File: src/rtl/mu0_pkg.sv
// Shared MU0 control definitions: state encoding, opcodes, ALU function codes and
// the bundle of datapath control signals driven by the control unit.
package mu0_pkg;

  typedef enum logic [1:0] {
    StFetch = 2'd0,
    StExec  = 2'd1,
    StHalt  = 2'd2
  } state_e;

  localparam logic [3:0] OP_LDA = 4'd0;
  localparam logic [3:0] OP_STA = 4'd1;
  localparam logic [3:0] OP_ADD = 4'd2;
  localparam logic [3:0] OP_SUB = 4'd3;
  localparam logic [3:0] OP_JMP = 4'd4;
  localparam logic [3:0] OP_JGE = 4'd5;
  localparam logic [3:0] OP_JNE = 4'd6;
  localparam logic [3:0] OP_STP = 4'd7;

  localparam logic [1:0] ALU_PASS_Y = 2'b00;
  localparam logic [1:0] ALU_ADD    = 2'b01;
  localparam logic [1:0] ALU_SUB    = 2'b10;
  localparam logic [1:0] ALU_INC    = 2'b11;

  typedef struct packed {
    logic       x_sel;
    logic       y_sel;
    logic       addr_sel;
    logic [1:0] alu_fs;
    logic       pc_en;
    logic       ir_en;
    logic       acc_en;
    logic       rd;
    logic       wr;
  } ctrl_t;

  // PC <= IR[11:0]: pass the zero-extended operand through the ALU.
  function automatic ctrl_t jump_ctrl();
    ctrl_t c;
    c        = '0;
    c.y_sel  = 1'b1;
    c.alu_fs = ALU_PASS_Y;
    c.pc_en  = 1'b1;
    return c;
  endfunction

endpackage

File: src/rtl/mu0_decode.sv
// Combinational EXEC-cycle decoder: opcode and ACC flags to datapath controls.
module mu0_decode
  import mu0_pkg::*;
(
  input  logic [3:0] opcode_i,
  input  logic       n_i,
  input  logic       z_i,
  output ctrl_t      ctrl_o
);

  always_comb begin
    ctrl_o = '0;
    case (opcode_i)
      OP_LDA: begin
        ctrl_o.addr_sel = 1'b1;
        ctrl_o.rd       = 1'b1;
        ctrl_o.alu_fs   = ALU_PASS_Y;
        ctrl_o.acc_en   = 1'b1;
      end
      OP_STA: begin
        ctrl_o.addr_sel = 1'b1;
        ctrl_o.wr       = 1'b1;
      end
      OP_ADD, OP_SUB: begin
        ctrl_o.addr_sel = 1'b1;
        ctrl_o.rd       = 1'b1;
        ctrl_o.alu_fs   = (opcode_i == OP_SUB) ? ALU_SUB : ALU_ADD;
        ctrl_o.acc_en   = 1'b1;
      end
      OP_JMP: ctrl_o = jump_ctrl();
      OP_JGE: if (!n_i) ctrl_o = jump_ctrl();
      OP_JNE: if (!z_i) ctrl_o = jump_ctrl();
      OP_STP: ctrl_o = '0;
      default: ctrl_o = '0;
    endcase
  end

endmodule

File: src/rtl/mu0_control.sv
// MU0 control unit: FETCH/EXEC/HALT sequencing with memory wait states and
// synchronous reset forcing of all enables and strobes.
module mu0_control
  import mu0_pkg::*;
#(
  parameter int unsigned USE_MEMRDY = 1
) (
  input  logic       Clk,
  input  logic       Reset,
  input  logic [3:0] Opcode,
  input  logic       N,
  input  logic       Z,
  input  logic       MemRdy,
  output logic       X_sel,
  output logic       Y_sel,
  output logic       Addr_sel,
  output logic [1:0] ALU_fs,
  output logic       PC_En,
  output logic       IR_En,
  output logic       Acc_En,
  output logic       Rd,
  output logic       Wr,
  output logic       Halted,
  output logic       Fetch
);

  state_e state_q, state_d;
  ctrl_t  exec_ctrl, ctrl;
  logic   halted;

  mu0_decode u_decode (
    .opcode_i (Opcode),
    .n_i      (N),
    .z_i      (Z),
    .ctrl_o   (exec_ctrl)
  );

  always_comb begin
    ctrl    = '0;
    halted  = 1'b0;
    state_d = state_q;
    case (state_q)
      StFetch: begin
        ctrl.addr_sel = 1'b0;
        ctrl.rd       = 1'b1;
        ctrl.ir_en    = 1'b1;
        ctrl.x_sel    = 1'b1;
        ctrl.alu_fs   = ALU_INC;
        ctrl.pc_en    = 1'b1;
        state_d       = StExec;
      end
      StExec: begin
        ctrl    = exec_ctrl;
        state_d = (Opcode == OP_STP) ? StHalt : StFetch;
      end
      StHalt: halted = 1'b1;
      default: state_d = StFetch;
    endcase

    // Memory not ready: keep strobes and address, freeze registers and state.
    if ((USE_MEMRDY != 0) && (ctrl.rd || ctrl.wr) && !MemRdy) begin
      ctrl.pc_en  = 1'b0;
      ctrl.ir_en  = 1'b0;
      ctrl.acc_en = 1'b0;
      state_d     = state_q;
    end

    if (Reset) begin
      ctrl.pc_en  = 1'b0;
      ctrl.ir_en  = 1'b0;
      ctrl.acc_en = 1'b0;
      ctrl.rd     = 1'b0;
      ctrl.wr     = 1'b0;
      halted      = 1'b0;
      state_d     = StFetch;
    end
  end

  always_ff @(posedge Clk) begin
    if (Reset) begin
      state_q <= StFetch;
    end else begin
      state_q <= state_d;
    end
  end

  assign X_sel    = ctrl.x_sel;
  assign Y_sel    = ctrl.y_sel;
  assign Addr_sel = ctrl.addr_sel;
  assign ALU_fs   = ctrl.alu_fs;
  assign PC_En    = ctrl.pc_en;
  assign IR_En    = ctrl.ir_en;
  assign Acc_En   = ctrl.acc_en;
  assign Rd       = ctrl.rd;
  assign Wr       = ctrl.wr;
  assign Halted   = halted;
  assign Fetch    = (state_q == StFetch);

endmodule

File: config.mk
export PLATFORM = asap7
export DESIGN_NAME = mu0_control
export DESIGN_NICKNAME = d
export VERILOG_FILES = /design/src/rtl/mu0_pkg.sv /design/src/rtl/mu0_decode.sv /design/src/rtl/mu0_control.sv
export SDC_FILE = /design/constraint.sdc
export NUM_CORES = 1
export LEC_CHECK = 0
export BUFFER_PORTS_ARGS = -buffer_cell BUFx2_ASAP7_75t_R
export CAP_MARGIN = 0
export CORE_AREA = 1 1 5.1 5.3
export CORNER = TC
export CTS_CLUSTER_SIZE = 30
export DETAILED_ROUTE_END_ITERATION = 7
export DIE_AREA = 0 0 6.1 6.3
export SLEW_MARGIN = 20
export SYNTH_ARGS = -nofsm -noshare
export SYNTH_HDL_FRONTEND = slang
export SYNTH_SLANG_ARGS = --single-unit
File: constraint.sdc
# times in ps, capacitances in fF
create_clock -name Clk -period 370 [get_ports Clk]
set_input_delay 92.5 -clock Clk [delete_from_list [all_inputs] [get_ports Clk]]
set_output_delay 92.5 -clock Clk [all_outputs]
set_load 2 [all_outputs]
# Word level (Yosys, flattened, before mapping)
# Cells that the tools add are included.
# totals
register_bits	2
input_bits	9
out_inout_bits	12
elab_cells	42
# classes
muxes	21
eq_ne	9
reduce_logical	9
bitwise_logic	2
# ops
operator	count
$pmux 2 s3	4
$mux 9	2
$eq 4x3->1 const B	4
$pmux 5 s2	1
$pmux 1 s3	3
$eq 4x2->1 const B	2
$mux 1	5
$mux 5	1
$eq 4x1->1 const B	1
$logic_not 4->1	1
$mux 2	2
$pmux 1 s2	2
$reduce_or 4->1	1
$mux 3	1
$reduce_or 3->1	1
$eq 2x1->1 const B	1
$eq 2x2->1 const B	1
$logic_not 2->1	1
$not 1->1	2
$reduce_and 2->1	1
$reduce_or 2->1	1
$logic_and 1x1->1	1
$logic_not 1->1	1
$logic_or 1x1->1	1

# Longest topological paths before layout
# Gate-level depths: netlist of the first run.
# depth
word_depth	8
depth_mapped	6
mapped_depth_nobuf	4

# By module
# A second synthesis of the first run with hierarchy kept.
# unflattened
hier_cells	44
hier_area_um2	4.636
# by_module_without_submodules
mod	cells_each	seq_area_each_um2	area_per_inst_um2	instances
mu0_control	28	0.583	3.295	1
mu0_decode	16	0.000	1.341	1

# Least setup slack after synthesis of the first run
# No wires, ideal clock.
# synth_path
path_type	input to output
startpoint	input port Opcode[3]
endpoint	output port Rd
t_required_ps	277.5
setup_slack_ps	77.2
n_path_buf	1
cell_stages	5
arrival_ps	200.3
path_cell_list	NOR2x1 -> AND3x1 -> BUFx6f -> OA21x2 -> OA21x2
# synth_via
elab_chain_len	5
word_cells_on_any_way	9
# synth_lines
element	line_no	rtl
start, declared	mu0_control.sv:10	input logic [3:0] Opcode,
$eq 4x2->1 or $logic_not 4->1 (tied branches)	mu0_decode.sv:13	case (opcode_i)
$reduce_or 3->1 (no line)	--	
$pmux 2 s3 (*)	mu0_decode.sv:13	
$pmux 1 s2 (*)	mu0_control.sv:42	case (state_q)
$mux 5 (*)	mu0_control.sv:68	if (Reset) begin
end, declared	mu0_control.sv:21	output logic Rd,
# Mark *: on every way between the ends. The rest lies on a longest branch, timed or not.

# Final worst setup path of the first run
# layout_path
startpoint	input port Opcode[3]
endpoint	output port PC_En
# layout_via
elab_chain_len	8
word_cells_on_any_way	18
# layout_lines
element	line_no	rtl
$eq 4x2->1 or $logic_not 4->1 (tied branches)	mu0_decode.sv:13	
$reduce_or 3->1 (no line)	--	
$pmux 2 s3	mu0_decode.sv:13	
$pmux 1 s2	mu0_control.sv:42	
$logic_or 1x1->1	mu0_control.sv:61	if ((USE_MEMRDY != 0) && (ctrl.rd || ctrl.wr) && !MemRdy) begin
$logic_and 1x1->1	mu0_control.sv:61	
$mux 3 (*)	mu0_control.sv:61	
$mux 5 (*)	mu0_control.sv:68	
end, declared	mu0_control.sv:18	output logic PC_En,
# Marked as above.

==> results.cfg, run 1 <==
[worst_setup_path]
crit_path_max_incr_delay_ps = 37
worstSetupEndpointType = output port
worstSetupPathType = in -> out
cp_max_fo = 4
crit_arrival_ps = 233
crit_slowest_cell = OA211x2
worstPathRequired_ps = 278
worstSetupStartpointType = input port
cp_cell_sequence = BUFx2 -> NOR2x1 -> OA211x2 -> NOR2x1 -> OA211x2 -> BUFx2

[synthesis]
synth_cell_types = 15
ys_seq_elements = 2
syn_nets = 47
syn_inst = 38
synthFlopType = DFFHQNx1
synth_top_area_share = 0.162
synth.most_common_cell = AND3x1
synthTopCellsByArea = AND3x1 16%, DFFHQNx1 15%, OA21x2 11%
yosysSeqAreaShare = 0.154
syn_area_um2 = 3.79
synth_area_per_cell_um2 = 0.0998
synth_common_cells = 7 x AND3x1, 6 x INVx1, 4 x OA21x2
synth_top_area_cell = AND3x1
synthArstFlopShare = 0
yosysWarningCount = 1

[min_path]
hold_path.class = in -> reg

[drt]
routed_wl_um = 95
m2_length_um = 34
wire_per_inst_um = 1.09
route.m4.wl_um = 19
drt_iter0_drc = 8
dr.pass1.iters = 2
wl_m3_um = 35
drc = 0
via_per_inst = 4.43
vias = 385
drtAntennaViolNets = 0

[clock_network]
cts-htree-levels = 1
worstSkewPairLatency_ps = 33
postCtsSetupBuffers = 0
postCtsResizedCells = 0
clock_path_buffers = 2
hold_buffers = 0
cts_tree = built
clkSinkCount = 2
clk_pin_slew_ps = 7
cts_buffers = 3
cts_root_buf = BUFx2

[finish]
final_area_um2 = 5.89
drive_gt1_frac = 0.596
syn_to_final_growth_pct = 55.4
multi_input_area_um2 = 2.42
largest_register_ffs = 2
reg_top3 = state_q x2
fillers = 97
layoutNonFillerInstCount = 87
regMostFlops = state_q
diodes = 0
nNetsFinal = 68
seq_area_um2 = 0.583

[sta]
worstMarginPinSlew_ps = 70.2
rsz0062_at_grt = false
fin_ws_ps = 44.7
slew_violations = 0
fin_skew_ps = 0.769
fin_crit_ps = 325
max_freq_ghz = 3.07
finalSetupViolations = 0
fin_hold_ws_ps = 98.2
setup_tns_ps = 0
slew_headroom = 0.781
period_share = 0.879
final_hold_viol_count = 0

[status]
status = completed

[die]
initial_core_util = 0.231
ios = 21
rows = 15
die_y_um = 6.30
core_um2 = 16.4
design.die.area_um2 = 38.4
fp.dieW_um = 6.10

[power]
p_leak_nw = 5.17
power.density_nw_per_um2 = 4950
ir_drop_v = 0.00109

[global_routing]
grt_pass1_wl_um = 166
grt_max_degree = 10
grt_pass1_vias = 419
overflow = 0
grt.total_usage = 0.0356

[placed_design]
port_buffers = 20
dp_cells = 84
pre_cts_slack_ps = 44.2
gp_congestion = 0.459
placed_area_um2 = 5.67
hpwl_um = 78.1

[flow_run]
drv_cap = 0
cells by family (layout without fill, tap and decap cells):
family          after synthesis  in the layout  synth area share
compound gates               10             10             0.269
buf+inv                      11             30             0.208
flops                         2              2             0.154
simple gates                 15             15             0.369
cells in the final DEF, fill, tap and decap left out, drive strengths merged:
cell and instances:
BUF 23, AND3 7, INV 7, OA21 4, AND2 4, AO21 3, NOR2 2, AND4 2
OA211 2, DFFHQN 2, OAI21 1
through the flow:
step	util	total power [mW]
after floorplan	-	0.0142
after detailed placement	0.346	0.0177
after global placement	0.346	0.0177
after global routing	0.359	0.0309
after CTS	0.359	0.0295
final	0.359	0.0292
report_power, final:
group,leakage (nW),switching [mW],internal (mW)
Clock,0.205,0.00355,0.00808
Sequential,0.446,0.000570,0.00676
Combinational,4.52,0.00479,0.00543
per-layer routing:
layer	part of all wire	vias up	track usage
M3	0.37	28	0.0488
M6	0	0	0
M2	0.36	180	0.0703
M5	0.074	0	0.0261
M4	0.20	13	0.0367
M1	-	164	-
M7	0	-	0
cell type report:
class | count | area share
sequential | 2 | 0.0990
clock buffer | 3 | 0.0371
multi-input combinational | 25 | 0.411
tap | 30 | 0.149
inverter | 7 | 0.0569
timing repair buffer | 20 | 0.248
worst paths after layout:
| kind | cells past startpoint | slack [ps] | to | from |
|---|---|---|---|---|
| min | 3 | 98 | state_q[1] | Reset |
| max | 6 | 45 | PC_En | Opcode[3] |
| max reg2reg | 4 | 186 | state_q[1] | state_q[0] |
| min reg2reg | 2 | 103 | state_q[1] | state_q[0] |
critical path: cells and delay by family:
family	cells	cell delay (ps)
compound gates	2	68
buf+inv	2	40
simple gates	2	32
Power figures use the tool's default switching activity.
==> run 2: changes to the inputs <==
--- a/config.mk
+++ b/config.mk
@@ -5,7 +5,7 @@
 export SDC_FILE = /design/constraint.sdc
 export NUM_CORES = 1
 export LEC_CHECK = 0
-export BUFFER_PORTS_ARGS = -buffer_cell BUFx2_ASAP7_75t_R
+export BUFFER_PORTS_ARGS = -buffer_cell BUFx4_ASAP7_75t_R
 export CAP_MARGIN = 0
 export CORE_AREA = 1 1 5.1 5.3
 export CORNER = TC
==> run 2 against run 1 <==
Compared with the run above:
- clock skew grew 0.11 ps
- combinational power increased by 19%
- final cell count did not move
- critical path type unchanged
- highest routed layer unchanged
==> results.cfg, run 2 (same netlist as run 1, synthesis figures left out) <==
[global_routing]
grt.total_usage = 0.0327
grt_pass1_vias = 388
overflow = 0
grt_pass1_wl_um = 155
grt_max_degree = 10

[drt]
dr.pass1.iters = 3
routed_wl_um = 92
drc = 0
drtAntennaViolNets = 0
vias = 380
wl_m3_um = 37
via_per_inst = 4.37
drt_iter0_drc = 3
route.m4.wl_um = 16
wire_per_inst_um = 1.06
m2_length_um = 32

[worst_setup_path]
cp_max_fo = 4
worst_r2r_endpoint = state_q[1]
regToRegSetupSlack_ps = 186
worstRegToRegCells = 4
worstSetupStartpointType = input port
crit_arrival_ps = 244
worstSetupPathType = in -> out
worstReg2RegStart = state_q[0]
worstSetupEndpointType = output port
worstPathRequired_ps = 278

[die]
initial_core_util = 0.231
fp.dieW_um = 6.10
core_um2 = 16.4
ios = 21
design.die.area_um2 = 38.4
die_y_um = 6.30
rows = 15

[placed_design]
gp_congestion = 0.457
hpwl_um = 78.5
port_buffers = 20
dp_cells = 84
pre_cts_slack_ps = 33.2

[clock_network]
cts_tree = built
clk_pin_slew_ps = 7
hold_buffers = 0
cts_root_buf = BUFx2
cts-htree-levels = 1
worstSkewPairLatency_ps = 32
clock_path_buffers = 2
postCtsResizedCells = 0
postCtsSetupBuffers = 0
clkSinkCount = 2
cts_buffers = 3

[flow_run]
drv_cap = 0

[min_path]
hold_start = state_q[0]
whs_endpoint = state_q[1]
hold_path.class = reg -> reg
hold_depth = 2

[sta]
period_share = 0.910
max_freq_ghz = 2.97
fin_skew_ps = 0.878
fin_ws_ps = 33.1
finalSetupViolations = 0
rsz0062_at_grt = false
worstMarginPinSlew_ps = 68.7
setup_tns_ps = 0
fin_hold_ws_ps = 101
slew_violations = 0
final_hold_viol_count = 0
slew_headroom = 0.785
fin_crit_ps = 337

[finish]
nNetsFinal = 68
drive_gt1_frac = 0.596
layoutNonFillerInstCount = 87
seq_area_um2 = 0.583
diodes = 0
syn_to_final_growth_pct = 70.8
largest_register_ffs = 2
fillers = 102
multi_input_area_um2 = 2.42
most-common-layout-cells = 20 x BUFx4, 7 x AND3x1, 6 x INVx1, 4 x OA21x2
final_common_cell = BUFx4
reg_top3 = state_q x2
regMostFlops = state_q

[power]
ir_drop_v = 0.00131
power.density_nw_per_um2 = 4760
p_leak_nw = 6.52

[status]
status = completed
[run 2: changes by cell type in the layout (fill, tap and decap cells not counted)]
cell,previous run,this run
BUFx2,23,3
BUFx4,0,20
[run 2: routing by layer]
metal | part of all wire | vias to the layer above | GRT usage
M1 | - | 164 | -
M2 | 0.35 | 176 | 0.0622
M5 | 0.065 | 0 | 0.0207
M6 | 0 | 0 | 0
M3 | 0.40 | 28 | 0.0480
M4 | 0.17 | 12 | 0.0356
M7 | 0 | - | 0
[run 2: layout make-up]
cell class                      count  area share
Clock buffer                        3      0.0338
Sequential cell                     2      0.0901
Inverter                            7      0.0518
Multi-Input combinational cell     25       0.374
Tap cell                           30       0.135
Timing Repair Buffer               20       0.315
[run 2: worst max-delay path by stage]
stage,from,end
6_report,Opcode[3],PC_En
5_1_grt,Opcode[3],PC_En
4_1_cts,Opcode[3],PC_En
3_5_place_dp,Opcode[3],PC_En
3_3_place_gp,Opcode[3],PC_En
2_1_floorplan,Opcode[3],Rd
[run 2: report_power, final]
part	switching, mW	total [mW]	internal, mW
clock network	0.00331	0.0114	0.00807
registers	0.000555	0.00731	0.00676
logic	0.00477	0.0121	0.00733
total	0.00864	0.0308	0.0222
[run 2: critical path, cell delays in order]
cell     delay (ps)
BUFx4            23
NOR2x1           19
OA211x2          31
NOR2x1           13
OA211x2          37
BUFx4            28
[run 2: through the flow]
step | cell area, µm² | power [mW] | utilization
after floorplan | 3.79 | 0.0142 | -
after global placement | 6.25 | 0.0196 | 0.381
after detailed placement | 6.25 | 0.0196 | 0.381
after CTS | 6.47 | 0.0312 | 0.395
after global routing | 6.47 | 0.0324 | 0.395
final | 6.47 | 0.0308 | 0.395
==> run 3: changes to the inputs <==
--- a/config.mk
+++ b/config.mk
@@ -12,6 +12,7 @@
 export CTS_CLUSTER_SIZE = 30
 export DETAILED_ROUTE_END_ITERATION = 7
 export DIE_AREA = 0 0 6.1 6.3
+export MAX_ROUTING_LAYER = M5
 export SLEW_MARGIN = 20
 export SYNTH_ARGS = -nofsm -noshare
 export SYNTH_HDL_FRONTEND = slang
==> run 3 against run 2 <==
Compared with the run above:
- fmax is 0.31% higher
- utilization is the same
- register-to-register slack about the same
- via count increased by 3.7%
- worst setup slack better by 1.0 ps
- first-iteration DRC count shrank 100%
- combinational power hardly changed
- clock skew is 0.078 ps higher
- critical path type unchanged
==> results.cfg, run 3 (same netlist as run 1, synthesis figures left out) <==
[sta]
setup_tns_ps = 0
max_freq_ghz = 2.98
worstMarginPinSlew_ps = 71.0
fin_ws_ps = 34.2
fin_skew_ps = 0.955
fin_hold_ws_ps = 102
fin_crit_ps = 336
slew_violations = 0
rsz0062_at_grt = false
final_hold_viol_count = 0
finalSetupViolations = 0
slew_headroom = 0.778
period_share = 0.908

[status]
status = completed

[finish]
reg_top3 = state_q x2
largest_register_ffs = 2
nNetsFinal = 68
diodes = 0
syn_to_final_growth_pct = 70.8
most-common-layout-cells = 20 x BUFx4, 7 x AND3x1, 6 x INVx1, 4 x OA21x2
drive_gt1_frac = 0.596
layoutNonFillerInstCount = 87
utilization = 0.395
final_area_um2 = 6.47
regMostFlops = state_q
final_common_cell = BUFx4

[die]
design.die.area_um2 = 38.4
ios = 21
die_y_um = 6.30
rows = 15
core_um2 = 16.4
initial_core_util = 0.231
fp.dieW_um = 6.10

[placed_design]
dp_cells = 84
pre_cts_slack_ps = 33.6
hpwl_um = 79.8
gp_congestion = 0.498
placed_area_um2 = 6.25
port_buffers = 20

[power]
clockPowerShare = 0.373
intPower_mw = 0.0222
power.density_nw_per_um2 = 4790
p_comb_frac = 0.390
seqPwrFrac = 0.237
p_leak_nw = 6.52
p_sw_mw = 0.00883
ir_drop_v = 0.00132
power.total_mw = 0.0310
switching_share = 0.285

[drt]
dr.pass1.iters = 1
drtAntennaViolNets = 0
routed_wl_um = 96
drc = 0
drt_iter0_drc = 0
via_per_inst = 4.53
wire_per_inst_um = 1.10
vias = 394

[clock_network]
hold_buffers = 0
clock_path_buffers = 2
clkSinkCount = 2
cts_buffers = 3
cts-htree-levels = 1
worstSkewPairLatency_ps = 33
cts_root_buf = BUFx2
postCtsResizedCells = 0
clk_pin_slew_ps = 7
postCtsSetupBuffers = 0
cts_tree = built

[global_routing]
grt_pass1_vias = 373
overflow = 0
grt_max_degree = 10
grt.total_usage = 0.0440
grt_pass1_wl_um = 157

[worst_setup_path]
worstReg2RegStart = state_q[0]
worstPathRequired_ps = 278
critPathLaunch = Opcode[3]
worstSetupStartpointType = input port
worstSetupEndpointType = output port
crit_arrival_ps = 243
worstSetupPathType = in -> out
cp_max_fo = 4

[min_path]
hold_path.class = reg -> reg
hold_start = state_q[0]

[flow_run]
drv_cap = 0
==> run 3: cell counts in the layout (fill, tap and decap cells not counted) <==
No cell type changed its count.
==> run 3: worst max-delay path: stages <==
cell	delay (ps)
BUFx4	23
NOR2x1	18
OA211x2	31
NOR2x1	13
OA211x2	37
BUFx4	28
==> run 3: worst paths after layout <==
check             cells past startpoint          to  slack [ps]
setup / recovery                      6       PC_En          34
hold reg to reg                       2  state_q[1]         102
setup reg to reg                      4  state_q[1]         185
hold / removal                        2  state_q[1]         102
==> run 3: cell type report <==
class,instances,area (µm²)
Tap cell,30,0.875
Timing Repair Buffer,20,2.04
Fill cell,106,9.93
Sequential cell,2,0.583
Inverter,7,0.335
Multi-Input combinational cell,25,2.42
Clock buffer,3,0.219
==> run 3: power by group through the flow <==
| stage | combinational [mW] | clock (mW) | sequential [mW] |
|---|---|---|---|
| floorplan | 0.00723 | 0 | 0.00696 |
| global placement | 0.0122 | 0 | 0.00745 |
| detailed placement | 0.0122 | 0 | 0.00744 |
| CTS | 0.0122 | 0.0117 | 0.00735 |
| global route | 0.0127 | 0.0121 | 0.00737 |
| finish | 0.0121 | 0.0116 | 0.00734 |
==> run 3: per-layer routing <==
| layer | vias to the layer above | wire, µm | global-route usage |
|---|---|---|---|
| M6 | 0 | 0 | - |
| M4 | 11 | 10 | 0.0172 |
| M7 | - | 0 | - |
| M1 | 165 | - | - |
| M5 | 0 | 8 | 0.0294 |
| M3 | 25 | 37 | 0.0496 |
| M2 | 193 | 40 | 0.0744 |
